--- src/rtl/i2c_pkg.sv ---
// Shared types and constants for the I2C target responder.
package i2c_pkg;

  localparam int   BYTE_BITS = 8;
  localparam logic ACK_BIT   = 1'b0;
  localparam logic NACK_BIT  = 1'b1;

  typedef enum logic [3:0] {
    IDLE      = 4'd0,
    ADDR      = 4'd1,
    ADDR_ACK  = 4'd2,
    REG       = 4'd3,
    REG_ACK   = 4'd4,
    WDATA     = 4'd5,
    WDATA_ACK = 4'd6,
    RDATA     = 4'd7,
    RD_MACK   = 4'd8,
    WAIT_STOP = 4'd9
  } i2c_state_e;

  // Address byte carries the 7-bit target address above the R/W bit.
  function automatic logic addr_match(input logic [7:0] addr_byte, input logic [6:0] dev_addr);
    return (addr_byte[7:1] == dev_addr);
  endfunction

endpackage

--- src/rtl/i2c_bus_sync.sv ---
// Pad synchronizers for SCL/SDA plus SCL edge and START/STOP condition detection.
module i2c_bus_sync
  import i2c_pkg::*;
(
  input  logic clock,
  input  logic reset,
  input  logic scl_in,
  input  logic sda_in,
  output logic sda_s,
  output logic scl_rise_s,
  output logic scl_fall_s,
  output logic start_det_s,
  output logic stop_det_s
);

  logic [1:0] scl_sync_r;
  logic [1:0] sda_sync_r;
  logic       scl_hist_r;
  logic       sda_hist_r;
  logic       scl_cur_s;

  // Two-flop synchronizers followed by a history flop; idle bus level is high.
  always_ff @(posedge clock) begin
    if (reset) begin
      scl_sync_r <= 2'b11;
      sda_sync_r <= 2'b11;
      scl_hist_r <= 1'b1;
      sda_hist_r <= 1'b1;
    end else begin
      scl_sync_r <= {scl_sync_r[0], scl_in};
      sda_sync_r <= {sda_sync_r[0], sda_in};
      scl_hist_r <= scl_sync_r[1];
      sda_hist_r <= sda_sync_r[1];
    end
  end

  assign scl_cur_s   = scl_sync_r[1];
  assign sda_s       = sda_sync_r[1];
  assign scl_rise_s  = scl_cur_s & ~scl_hist_r;
  assign scl_fall_s  = ~scl_cur_s & scl_hist_r;
  assign start_det_s = scl_cur_s & scl_hist_r & sda_hist_r & ~sda_s;
  assign stop_det_s  = scl_cur_s & scl_hist_r & ~sda_hist_r & sda_s;

endmodule

--- src/rtl/i2c_target_responder.sv ---
// I2C target exposing an 8-bit register pointer with register write strobe and read port.
// Optional pointer auto-increment is enabled by defining I2C_TARGET_AUTOINC_EN.
module i2c_target_responder
  import i2c_pkg::*;
#(
  parameter logic [6:0] DEV_ADDR = 7'h1D
)
(
  input  logic       clock,
  input  logic       reset,
  input  logic       scl_in,
  input  logic       sda_in,
  output logic       sda_oe,
  output logic       wr_en,
  output logic [7:0] wr_addr,
  output logic [7:0] wr_data,
  output logic [7:0] rd_addr,
  input  logic [7:0] rd_data,
  output logic       busy
);

`ifdef I2C_TARGET_AUTOINC_EN
  localparam logic AUTOINC = 1'b1;
`else
  localparam logic AUTOINC = 1'b0;
`endif

  localparam logic [3:0] LAST_CNT = 4'(BYTE_BITS);

  logic       sda_s, scl_rise_s, scl_fall_s, start_det_s, stop_det_s;
  logic [7:0] byte_in_s;

  i2c_state_e state_r, state_s;
  logic [3:0] cnt_r, cnt_s;
  logic [7:0] shift_r, shift_s;
  logic [7:0] ptr_r, ptr_s;
  logic       sda_oe_r, sda_oe_s;
  logic       wr_en_r, wr_en_s;
  logic [7:0] wr_addr_r, wr_addr_s;
  logic [7:0] wr_data_r, wr_data_s;
  logic       busy_r, busy_s;

  i2c_bus_sync u_sync (
    .clock       (clock),
    .reset       (reset),
    .scl_in      (scl_in),
    .sda_in      (sda_in),
    .sda_s       (sda_s),
    .scl_rise_s  (scl_rise_s),
    .scl_fall_s  (scl_fall_s),
    .start_det_s (start_det_s),
    .stop_det_s  (stop_det_s)
  );

  assign byte_in_s = {shift_r[6:0], sda_s};

  // FSM state register.
  always_ff @(posedge clock) begin
    if (reset) begin
      state_r <= IDLE;
    end else begin
      state_r <= state_s;
    end
  end

  // Datapath registers; every output is driven straight from a flop.
  always_ff @(posedge clock) begin
    if (reset) begin
      cnt_r     <= 4'd0;
      shift_r   <= 8'h00;
      ptr_r     <= 8'h00;
      sda_oe_r  <= 1'b0;
      wr_en_r   <= 1'b0;
      wr_addr_r <= 8'h00;
      wr_data_r <= 8'h00;
      busy_r    <= 1'b0;
    end else begin
      cnt_r     <= cnt_s;
      shift_r   <= shift_s;
      ptr_r     <= ptr_s;
      sda_oe_r  <= sda_oe_s;
      wr_en_r   <= wr_en_s;
      wr_addr_r <= wr_addr_s;
      wr_data_r <= wr_data_s;
      busy_r    <= busy_s;
    end
  end

  // Next-state logic; bus conditions override any partially shifted byte.
  always_comb begin
    state_s   = state_r;
    cnt_s     = cnt_r;
    shift_s   = shift_r;
    ptr_s     = ptr_r;
    sda_oe_s  = sda_oe_r;
    wr_en_s   = 1'b0;
    wr_addr_s = wr_addr_r;
    wr_data_s = wr_data_r;
    busy_s    = busy_r;
    if (stop_det_s) begin
      state_s  = IDLE;
      cnt_s    = 4'd0;
      sda_oe_s = 1'b0;
      busy_s   = 1'b0;
    end else if (start_det_s) begin
      state_s  = ADDR;
      cnt_s    = 4'd0;
      sda_oe_s = 1'b0;
      busy_s   = 1'b0;
    end else begin
      case (state_r)
        ADDR, REG, WDATA: begin
          if (scl_rise_s && (cnt_r < LAST_CNT)) begin
            shift_s = byte_in_s;
            cnt_s   = cnt_r + 4'd1;
            if ((state_r == WDATA) && (cnt_r == (LAST_CNT - 4'd1))) begin
              wr_en_s   = 1'b1;
              wr_addr_s = ptr_r;
              wr_data_s = byte_in_s;
              ptr_s     = AUTOINC ? (ptr_r + 8'd1) : ptr_r;
            end else begin
              wr_en_s = 1'b0;
            end
          end else if (scl_fall_s && (cnt_r == LAST_CNT)) begin
            cnt_s = 4'd0;
            case (state_r)
              ADDR: begin
                if (addr_match(shift_r, DEV_ADDR)) begin
                  sda_oe_s = 1'b1;
                  busy_s   = 1'b1;
                  state_s  = ADDR_ACK;
                end else begin
                  state_s  = WAIT_STOP;
                end
              end
              REG: begin
                ptr_s    = shift_r;
                sda_oe_s = 1'b1;
                state_s  = REG_ACK;
              end
              default: begin
                sda_oe_s = 1'b1;
                state_s  = WDATA_ACK;
              end
            endcase
          end else begin
            cnt_s = cnt_r;
          end
        end
        ADDR_ACK: begin
          if (scl_fall_s) begin
            cnt_s = 4'd0;
            if (shift_r[0]) begin
              shift_s  = rd_data;
              sda_oe_s = ~rd_data[7];
              state_s  = RDATA;
            end else begin
              sda_oe_s = 1'b0;
              state_s  = REG;
            end
          end else begin
            state_s = ADDR_ACK;
          end
        end
        REG_ACK, WDATA_ACK: begin
          if (scl_fall_s) begin
            cnt_s    = 4'd0;
            sda_oe_s = 1'b0;
            state_s  = WDATA;
          end else begin
            state_s = state_r;
          end
        end
        RDATA: begin
          if (scl_rise_s && (cnt_r < LAST_CNT)) begin
            cnt_s = cnt_r + 4'd1;
          end else if (scl_fall_s && (cnt_r == LAST_CNT)) begin
            cnt_s    = 4'd0;
            sda_oe_s = 1'b0;
            state_s  = RD_MACK;
          end else if (scl_fall_s) begin
            shift_s  = {shift_r[6:0], 1'b0};
            sda_oe_s = ~shift_r[6];
          end else begin
            cnt_s = cnt_r;
          end
        end
        RD_MACK: begin
          // Pointer advances at the master's acknowledge sample so the reload sees the next register.
          if (scl_rise_s) begin
            ptr_s = AUTOINC ? (ptr_r + 8'd1) : ptr_r;
            if (sda_s == NACK_BIT) begin
              sda_oe_s = 1'b0;
              busy_s   = 1'b0;
              state_s  = WAIT_STOP;
            end else begin
              state_s  = RD_MACK;
            end
          end else if (scl_fall_s) begin
            cnt_s    = 4'd0;
            shift_s  = rd_data;
            sda_oe_s = ~rd_data[7];
            state_s  = RDATA;
          end else begin
            state_s = RD_MACK;
          end
        end
        IDLE, WAIT_STOP: begin
          state_s = state_r;
        end
        default: begin
          state_s  = IDLE;
          sda_oe_s = 1'b0;
          busy_s   = 1'b0;
        end
      endcase
    end
  end

  assign sda_oe  = sda_oe_r;
  assign wr_en   = wr_en_r;
  assign wr_addr = wr_addr_r;
  assign wr_data = wr_data_r;
  assign rd_addr = ptr_r;
  assign busy    = busy_r;

endmodule

--- config.mk ---
export PLATFORM = asap7
export DESIGN_NAME = i2c_target_responder
export DESIGN_NICKNAME = d
export VERILOG_FILES = /design/src/rtl/i2c_pkg.sv /design/src/rtl/i2c_bus_sync.sv /design/src/rtl/i2c_target_responder.sv
export SDC_FILE = /design/constraint.sdc
export NUM_CORES = 1
export LEC_CHECK = 0
export ABC_AREA = 1
export BUFFER_PORTS_ARGS = -buffer_cell BUFx2_ASAP7_75t_R
export CELL_PAD_IN_SITES_DETAIL_PLACEMENT = 1
export CELL_PAD_IN_SITES_GLOBAL_PLACEMENT = 2
export CORE_ASPECT_RATIO = 2
export CORE_UTILIZATION = 41
export CORNER = BC
export DETAILED_ROUTE_END_ITERATION = 16
export PLACE_DENSITY_LB_ADDON = 0.1
export SYNTH_ARGS = -nofsm -noshare
export SYNTH_HDL_FRONTEND = slang
export SYNTH_HIERARCHICAL = 1
export SYNTH_MINIMUM_KEEP_SIZE = 0
export SYNTH_SLANG_ARGS = --single-unit
--- constraint.sdc ---
# times in ps, capacitances in fF
create_clock -name clock -period 400 [get_ports clock]
set_input_delay 60 -clock clock [delete_from_list [all_inputs] [get_ports clock]]
set_output_delay 60 -clock clock [all_outputs]
set_load 3 [all_outputs]
[Word-level counts from Yosys, hierarchy flattened]
Cells that the tools add are included.
Word-level totals
  register bits after elaboration: 49
  bits of input ports: 12
  output and inout bits: 27
  word-level logic and storage cells: 147
Operators by class
  add/sub/neg operators: 1
  $lt $le $gt $ge: 1
  eq/ne operators: 39
  mux-type cells: 48
  bitwise gates (word level): 19
  reduce and logical (&&, ||, !) cells: 24
Operators by type and width (count)
  2-to-1 mux 8 bit: 8
  2-to-1 mux 4 bit: 13
  != test 2 bit, second input constant: 16
  one-hot mux 8 bit (4 select lines): 1
  != test 3 bit, second input constant: 8
  one-hot mux 4 bit (6 select lines): 1
  equality test 4 x 3 -> 1 bit, second input constant: 5
  2-to-1 mux 1 bit: 20
  AND reduction 10 bit: 2
  AND reduction 6 bit: 3
  equality test 4 bit, second input constant: 3
  inverter 1 bit: 12
  one-hot mux 4 bit (3 select lines): 1
  AND reduction 11 bit: 1
  OR reduction 3 bit: 3
  equality test 4 x 2 -> 1 bit, second input constant: 2
  one-hot mux 4 bit (2 select lines): 1
  AND 1 bit: 7
  equality test 7 x 5 -> 1 bit, second input constant: 1
  AND reduction 7 bit: 1
  one-hot mux 1 bit (6 select lines): 1
  OR reduction 2 bit: 3
  OR reduction 6 bit: 1
  AND reduction 5 bit: 1
  other kinds (15): 17

[Logic depth before layout (Yosys ltp)]
Gate-level depths: netlist (run 1).
  depth in word-level cells: 7
  mapped depth: 11
  depth with buffers taken out: 11

[Hierarchy]
The synthesis (run 1) kept the hierarchy.
Modules (own cells, without submodules)
  i2c_target_responder: times used 1, cells an instance 340, area each 40.693 um^2, sequential area each 12.539 um^2
  i2c_bus_sync: times used 1, cells an instance 24, area each 3.470 um^2, sequential area each 1.750 um^2

[Worst setup path before layout (run 1)]
No wires, ideal clock.
  path kind: register -> register
  start: reg u_sync.scl_hist_r
  end: reg wr_data_r[1], in the netlist wr_data[1]
  library setup time: 15.1 ps
  arrival time: 214.7 ps
  required time: 384.9 ps
  setup slack: 170.2 ps
  cell stages (with the launch flop): 10
  buffers on the path: 1
  period minus slack after synthesis: 229.8 ps
  cell sequence: DFFHQNx1 INVx4 NOR2x1 AND2x2 AND2x2 AND3x1 NAND3x1 BUFx2 AOI21x1 OA21x2
Between the ends
  elaborated cells between the ends (all ways): 11
  classes of those cells: bitwise: 9; reduce/logical: 2
RTL lines
  start, declared: line i2c_bus_sync.sv:18  | logic scl_hist_r;
  start signal, assigned: line i2c_bus_sync.sv:32  | scl_hist_r <= scl_sync_r[1];
  inverter 1 bit: line i2c_bus_sync.sv:39  | assign scl_rise_s = scl_cur_s & ~scl_hist_r;
  AND 1 bit: line i2c_bus_sync.sv:39
  net scl_rise_s: line i2c_target_responder.sv:30  | logic sda_s, scl_rise_s, scl_fall_s, start_det_s, stop_det_s;
  logical AND 1 bit: line i2c_target_responder.sv:113  | if (scl_rise_s && (cnt_r < LAST_CNT)) begin
  AND reduction 5 bit (no source line)
  end signal, assigned: line i2c_target_responder.sv:84  | wr_data_r <= wr_data_s;
  end, declared: line i2c_target_responder.sv:40  | logic [7:0] wr_data_r, wr_data_s;
The timed path passes the listed nets, and every way through them passes these cells.
A chain may end at the register's enable or synchronous reset.

[Worst setup path in the final report (run 1)]
  start: reg state_r[0]
  end: reg shift_r[1]
Between the ends
  word-level cells in the longest chain between the ends: 4
  elaborated cells between the ends (all ways): 18
  classes of those cells: eq/ne: 14; mux: 1; reduce/logical: 3
Ends and longest elaborated chain
  start, declared: line i2c_target_responder.sv:33  | i2c_state_e state_r, state_s;
  start signal, assigned: line i2c_target_responder.sv:62  | state_r <= state_s;
  equality test 4 x 3 -> 1 bit, or another cell as far along: line i2c_target_responder.sv:111  | case (state_r)
  OR reduction 3 bit: line i2c_target_responder.sv:111
  nonzero test 4 bit (no source line) or != test 2 bit (tied branches)
  AND reduction 11 bit (no source line)
  end signal, assigned: line i2c_target_responder.sv:79  | shift_r <= shift_s;
  end, declared: line i2c_target_responder.sv:35  | logic [7:0] shift_r, shift_s;
Parallel ways exist; a longest one is shown, timed or not.

==> results.ini, run 1 <==
[outcome]
status=completed

[timing]
final_hold_viol_count=0
finalCriticalPeriod_ps=271
finalSetupTns_ps=0
max_slew.worst_pin.slew_ps=127
relSlewSlack_pct=60.4
fmax_ghz=3.69
period_share_pct=67.7
rsz0062_at_grt=false
drv_slew=0
fin_ws_ps=129
skew_ps=3.58
setup_violations=0

[detailed_routing]
via_count=2977
avgViaCountPerCell=5.86
detail_route.first_pass.iterations=4
dr.first_iter.drc_count=50
ant_nets=0
post-route-drc-count=0
wl_per_cell_um=1.71
finalWirelength_um=869

[yosys]
synthesis.area_um2=44.2
syn-num-nets=376
synth_seq_cells=49
seq_area_frac_synth_pct=32.4
synthAdderAreaFrac_pct=0
synth_xor_area_share_pct=0
synth_simple_gate_area_share_pct=31.3
syn_avg_cell_area_um2=0.121
synth-warning-count=33
synthCells=364
synth_comb_area_leader=simple AND/OR/NAND/NOR gates
yosysUniqueCellTypes=30
synth_compound_area_share_pct=27.1

[final_layout]
final_nets=412
areaGrowthSynthToFinish_pct=14.0
layout-drive-gt1-share_pct=27.3
layout_common_cells=56 x INVx1, 51 x NAND2x1, 49 x DFFHQNx1
diodes=0
multiInputGateArea_um2=25.8
fin_cells=508
post-route-util_pct=47.4
regArea_um2=14.3
fill_cells=746
mostFrequentLayoutCell=INVx1

[worst_setup_path]
cp-start-kind=flip-flop
reg2reg_to=shift_r[1]
cp_num_buf_inv=0
r2r-start=state_r[0]
crit_family=simple AND/OR/NAND/NOR gates
endpoint_kind=flip-flop
crit_start=state_r[0]
crit_chain=NAND2x1 -> NOR2x1 -> OAI21x1 -> NAND2x1 -> OAI21x1 -> NAND3x1 -> AOI21x1
cp.required_ps=432
cp_slowest_stage_delay_ps=67
arrival_ps=303
crit_slowest_cell=DFFHQNx1
path_max_fanout=16
worstSetupPathDepth=7
path_class=reg -> reg
reg2reg_setup_slack_ps=129
crit_path_end=shift_r[1]
rr_worst_depth=7

[pwr]
ir_drop_mv=3.03
p_per_area_nw_per_um2=11200
p_total_mw=0.565
leakage_nw=31.9

[die]
start_util_pct=41.6
ios=39
die-width_um=9.34
core-area_um2=106
dieArea_um2=156
die_h_um=16.7
rows=54

[job]
maxCapViolCount=0

[clock_tree]
cts_tree=done
htreeDepth=2
clk_path_buf_depth=2
cts_hold_buf=0
numCtsBuffers=5
clkSinkCount=49
cts_resized=0
clk_pin_slew_ps=22
clk_latency_ps=45
root_buffer=BUFx4
cts_setup_buffers=0

[placement]
dp.cells=501
place_ws_ps=139
gp_congestion=0.527
hpwl_um=696
port_buffers=38

[grt]
grt.overflow.total=0
m3_usage_pct=15.5
busiest_layer=M3
m4_usage_pct=1.61
grt_usage_pct=7.15
grt_pass1_vias=3012
grt_pass1_wl_um=1430
grt_max_degree=34
use_m2_pct=15.0

[min_path]
min_path_cells=2
hold_path.class=in -> reg

-- through the flow --
stage	area (um^2)	hold WS, ps
finish	50.3	28.8
global route	50.3	26.1
CTS	50.3	27.2
detailed placement	49.3	31.0
global placement	49.3	31.0
floorplan	44.2	30.4
-- layer usage --
metal	vias up	routed length, um
M2	1621	331
M3	97	463
M5	2	25
M7	-	0
M6	0	0
M4	23	47
M1	1234	-
-- Yosys cell counts --
cell	number	area, um^2
BUFx3	2	0.175
INVx1	56	2.45
NAND2x1	51	4.46
BUFx6f	1	0.146
AND2x2	9	0.787
OR4x1	2	0.204
AOI22x1	1	0.146
NOR3x1	3	0.481
AND3x1	4	0.350
NOR2x1	32	2.80
DFFHQNx1	49	14.3
OAI21x1	34	3.97
OA21x2	21	2.14
OR2x2	2	0.175
OAI22x1	1	0.146
AND4x1	1	0.102
INVx3	1	0.0729
BUFx4	1	0.102
AO22x1	3	0.394
BUFx2	6	0.437
INVx4	4	0.350
NAND3x1	15	2.41
AO21x1	3	0.262
INVx2	4	0.233
OA211x2	8	0.933
BUFx4f	1	0.117
NAND2x2	8	1.17
OR3x1	2	0.175
NOR2x2	5	0.729
AOI21x1	34	3.97
-- cell families (layout without fill, tap and decap cells) --
logic type,Yosys count,in the layout
compound gates,105,105
simple gates,134,134
flops,49,49
buf+inv,76,112
-- power by group --
part	leakage, nW	internal, mW	total [mW]	switching [mW]
registers	7.88	0.195	0.206	0.0112
logic	23.1	0.0705	0.229	0.158
clock network	0.919	0.0655	0.130	0.0646
total	31.9	0.331	0.565	0.234
-- sequential cells by signal, indices dropped and copies added (netlist names) --
| signal | count |
|---|---|
| u_sync/scl_sync_r | 2 |
| u_sync/scl_hist_r | 1 |
| state_r | 4 |
| u_sync/sda_hist_r | 1 |
| rd_addr | 8 |
| wr_data | 8 |
| wr_addr | 8 |
| u_sync/sda_sync_r | 2 |
| sda_oe | 1 |
| busy | 1 |
| cnt_r | 4 |
| wr_en | 1 |
| shift_r | 8 |
-- area by class of cell --
class / instances / area share (%)
Clock buffer: 6 / 1.88
Clock inverter: 1 / 0.203
Inverter: 65 / 6.17
Multi-Input combinational cell: 239 / 51.2
Sequential cell: 49 / 28.4
Tap cell: 108 / 6.26
Timing Repair Buffer: 40 / 5.85
-- worst min-delay path by stage --
stage                          from              endpoint  slack, ps
2_1_floorplan  u_sync/scl_sync_r[0]  u_sync/scl_sync_r[1]         30
6_report                     sda_in  u_sync/sda_sync_r[0]         29
4_1_cts                      sda_in  u_sync/sda_sync_r[0]         27
3_3_place_gp   u_sync/sda_sync_r[0]  u_sync/sda_sync_r[1]         31
3_5_place_dp   u_sync/sda_sync_r[0]  u_sync/sda_sync_r[1]         31
5_1_grt                      sda_in  u_sync/sda_sync_r[0]         26
No activity file was read; power rests on OpenSTA's default activity.
==> run 2, diff against run 1 <==
CORE_UTILIZATION = 38   (was 41)
clock period = 270 ps   (was 400 ps; I/O delays follow)
==> results.ini, run 2 (synthesis results as in run 1) <==
[final_layout]
layout-drive-gt1-share_pct=28.5
final_nets=418
mostFrequentLayoutCell=INVx1
areaGrowthSynthToFinish_pct=15.5
post-route-util_pct=44.6
layout_common_cells=56 x INVx1, 51 x NAND2x1, 49 x DFFHQNx1
multiInputGateArea_um2=25.8
fin_cells=519
fill_cells=801
diodes=0
regArea_um2=14.3

[worst_setup_path]
crit_start=u_sync/scl_hist_r
cp_num_buf_inv=2
cp.required_ps=308
r2r-start=u_sync/scl_hist_r
reg2reg_to=wr_addr[2]
crit_family=simple AND/OR/NAND/NOR gates
arrival_ps=281
crit_chain=INVx4 -> NOR2x1 -> AND2x2 -> AND2x2 -> AND3x1 -> NAND3x1 -> BUFx6f -> AOI21x1 -> OA21x2
crit_path_end=wr_addr[2]
cp_slowest_stage_delay_ps=50
cp-start-kind=flip-flop
endpoint_kind=flip-flop
worstSetupPathDepth=9
path_class=reg -> reg
path_max_fanout=27
crit_slowest_cell=DFFHQNx1
cpMostUsedCell=AND2x2
reg2reg_setup_slack_ps=27
rr_worst_depth=9

[placement]
hpwl_um=721
gp_congestion=0.550
dp.cells=511
port_buffers=38

[detailed_routing]
wl_per_cell_um=1.70
avgViaCountPerCell=5.61
ant_nets=0
finalWirelength_um=880
via_count=2914
post-route-drc-count=0
dr.first_iter.drc_count=77
detail_route.first_pass.iterations=3

[timing]
drv_slew=0
relSlewSlack_pct=64.0
setup_violations=0
rsz0062_at_grt=false
period_share_pct=89.8
finalSetupTns_ps=0
final_hold_viol_count=0
skew_ps=3.18
max_slew.worst_pin.slew_ps=115
fmax_ghz=4.12
finalCriticalPeriod_ps=243

[clock_tree]
clk_pin_slew_ps=24
cts_resized=0
clk_latency_ps=45
numCtsBuffers=5
root_buffer=BUFx4
cts_setup_buffers=0
htreeDepth=2
cts_hold_buf=0
cts_tree=done
clkSinkCount=49
clk_path_buf_depth=2

[die]
die_h_um=17.2
ios=39
die-width_um=9.62
rows=56
start_util_pct=38.6
core-area_um2=114
dieArea_um2=166

[grt]
grt_pass1_vias=3092
grt.overflow.total=0
grt_usage_pct=7.11
grt_max_degree=28
grt_pass1_wl_um=1480

[job]
maxCapViolCount=0

[pwr]
ir_drop_mv=3.57
leakage_nw=32.5
p_per_area_nw_per_um2=16000

[outcome]
status=completed

[min_path]
hold_path.class=in -> reg

[run 2: cell count changes in the layout (fill, tap and decap cells not counted)]
cell	before	now
CKINVDCx6p67	0	1
INVx3	1	2
BUFx3	2	7
BUFx6f	0	1
BUFx24	1	0
[run 2: how the worst min path moves through the flow]
stage / slack, ps / startpoint / cells past startpoint / to
2_1_floorplan: 30 / u_sync/scl_sync_r[0] / 1 / u_sync/scl_sync_r[1]
6_report: 7 / scl_in / 2 / u_sync/scl_sync_r[0]
4_1_cts: 6 / scl_in / 2 / u_sync/scl_sync_r[0]
3_3_place_gp: 32 / u_sync/sda_sync_r[0] / 1 / u_sync/sda_sync_r[1]
3_5_place_dp: 31 / u_sync/scl_sync_r[0] / 1 / u_sync/scl_sync_r[1]
5_1_grt: 5 / scl_in / 2 / u_sync/scl_sync_r[0]
[run 2: metal layers]
layer	vias up	share of wire (%)	track usage, %	routed length (um)
M1	1247	-	-	-
M2	1567	39	15.3	344
M3	73	53	15.0	467
M4	27	4.0	1.53	35
M5	0	3.8	2.62	33
M6	0	0	0	0
M7	-	0	0	0
[run 2: final cells by class]
cell class / count / area share, %
timing repair buffer: 46 / 6.92
clock inverter: 3 / 1.03
multi-input combinational: 239 / 50.6
sequential: 49 / 28.0
clock buffer: 5 / 1.00
tap: 112 / 6.40
inverter: 65 / 6.09
[run 2: metrics by stage]
step	hold WS [ps]	cell area (um^2)	worst slack (ps)	total power, mW
2_1_floorplan	30.4	44.2	40.2	0.624
3_3_place_gp	31.8	50.0	35.7	0.665
3_5_place_dp	30.9	50.0	31.5	0.667
4_1_cts	5.83	51.0	27.7	0.821
5_1_grt	5.12	51.0	19.8	0.842
6_report	6.93	51.0	27.5	0.815
[run 2: report_power, final]
group          switching (mW)  internal (mW)  total (mW)
registers              0.0144          0.289       0.303
logic                   0.241          0.111       0.351
clock network           0.105         0.0550       0.160
[run 2: worst register-to-register path, stage delays in order, from the launching register on]
cell      delay (ps)
DFFHQNx1          50
INVx4              9
NOR2x1            18
AND2x2            28
AND2x2            24
AND3x1            25
NAND3x1           14
BUFx6f            21
AOI21x1           27
OA21x2            18
==> run 3, diff against run 2 <==
MAX_ROUTING_LAYER = M5   (was default)
==> results.ini, run 3 (synthesis results as in run 1) <==
[clock_tree]
htreeDepth=2
cts_resized=0
root_buffer=BUFx4
numCtsBuffers=5
clkSinkCount=49
cts_hold_buf=0
clk_path_buf_depth=2
clk_pin_slew_ps=23
clk_latency_ps=46
cts_setup_buffers=0
cts_tree=done

[min_path]
hold_path.class=in -> reg

[die]
die_h_um=17.2
start_util_pct=38.6
core-area_um2=114
ios=39
die-width_um=9.62
dieArea_um2=166
rows=56

[final_layout]
fin_cells=519
post-route-util_pct=44.5
areaGrowthSynthToFinish_pct=15.2
mostFrequentLayoutCell=INVx1
layout_common_cells=56 x INVx1, 51 x NAND2x1, 49 x DFFHQNx1
final_nets=418
layout-drive-gt1-share_pct=28.5
diodes=0

[grt]
grt_usage_pct=9.29
grt_pass1_vias=3117
grt_pass1_wl_um=1480
grt.overflow.total=0
grt_max_degree=28

[pwr]
ir_drop_mv=3.48
leakage_nw=32.5
p_total_mw=0.820
p_per_area_nw_per_um2=16100

[detailed_routing]
dr.first_iter.drc_count=39
ant_nets=0
finalWirelength_um=911
post-route-drc-count=0
via_count=3004
detail_route.first_pass.iterations=3
wl_per_cell_um=1.76
avgViaCountPerCell=5.79

[outcome]
status=completed

[timing]
relSlewSlack_pct=64.8
drv_slew=0
period_share_pct=91.2
max_slew.worst_pin.slew_ps=113
finalCriticalPeriod_ps=246
finalSetupTns_ps=0
skew_ps=3.30
final_hold_viol_count=0
setup_violations=0
fmax_ghz=4.06
rsz0062_at_grt=false
fin_ws_ps=23.9

[worst_setup_path]
cp_num_buf_inv=1
cp.required_ps=309
crit_chain=NOR2x1 -> AND2x2 -> AND2x2 -> AND3x1 -> NAND3x1 -> BUFx6f -> AOI21x1 -> OA21x2
cpMostUsedCell=AND2x2
crit_slowest_cell=DFFHQNx1
endpoint_kind=flip-flop
path_class=reg -> reg
cp_slowest_stage_delay_ps=53
path_max_fanout=27
crit_family=simple AND/OR/NAND/NOR gates
cp-start-kind=flip-flop
arrival_ps=285

[placement]
place_ws_ps=30.2
dp.cells=511
hpwl_um=738
port_buffers=38
gp_congestion=0.589

[job]
maxCapViolCount=0

## run 3: report_power, final
group / total, mW / switching [mW] / internal, mW
Combinational: 0.351 / 0.240 / 0.111
Clock: 0.165 / 0.109 / 0.0567
Sequential: 0.304 / 0.0146 / 0.289
## run 3: routing by layer
metal	global-route usage (%)	up-vias	wire, um
M3	15.8	72	503
M1	-	1247	-
M4	1.37	27	34
M5	2.69	0	33
M6	-	0	0
M7	-	-	0
M2	14.4	1658	338
## run 3: final timing paths
kind	slack, ps	from	cells past startpoint	endpoint
max	24	u_sync/scl_sync_r[1]	8	wr_addr[2]
min	6	scl_in	2	u_sync/scl_sync_r[0]
max reg2reg	24	u_sync/scl_sync_r[1]	8	wr_addr[2]
min reg2reg	32	u_sync/sda_sync_r[0]	1	u_sync/sda_sync_r[1]
## run 3: stage by stage
step                      hold slack [ps]  instance area [um^2]
after floorplan                      30.4                  44.2
after CTS                            5.18                  50.9
final                                6.42                  50.9
after global placement               31.8                  50.0
after detailed placement             31.5                  50.0
after global routing                 4.47                  50.9
## run 3: worst register-to-register path: stages (launching register included)
cell	delay (ps)
DFFHQNx1	53
NOR2x1	25
AND2x2	28
AND2x2	25
AND3x1	26
NAND3x1	14
BUFx6f	21
AOI21x1	30
OA21x2	18
## run 3: layout make-up
cell class	count	area, um^2
Tap cell	112	3.27
Inverter	65	3.11
Clock buffer	5	0.510
Clock inverter	3	0.365
Timing Repair Buffer	46	3.53
Multi-Input combinational cell	239	25.8
Sequential cell	49	14.3
Fill cell	797	63.5
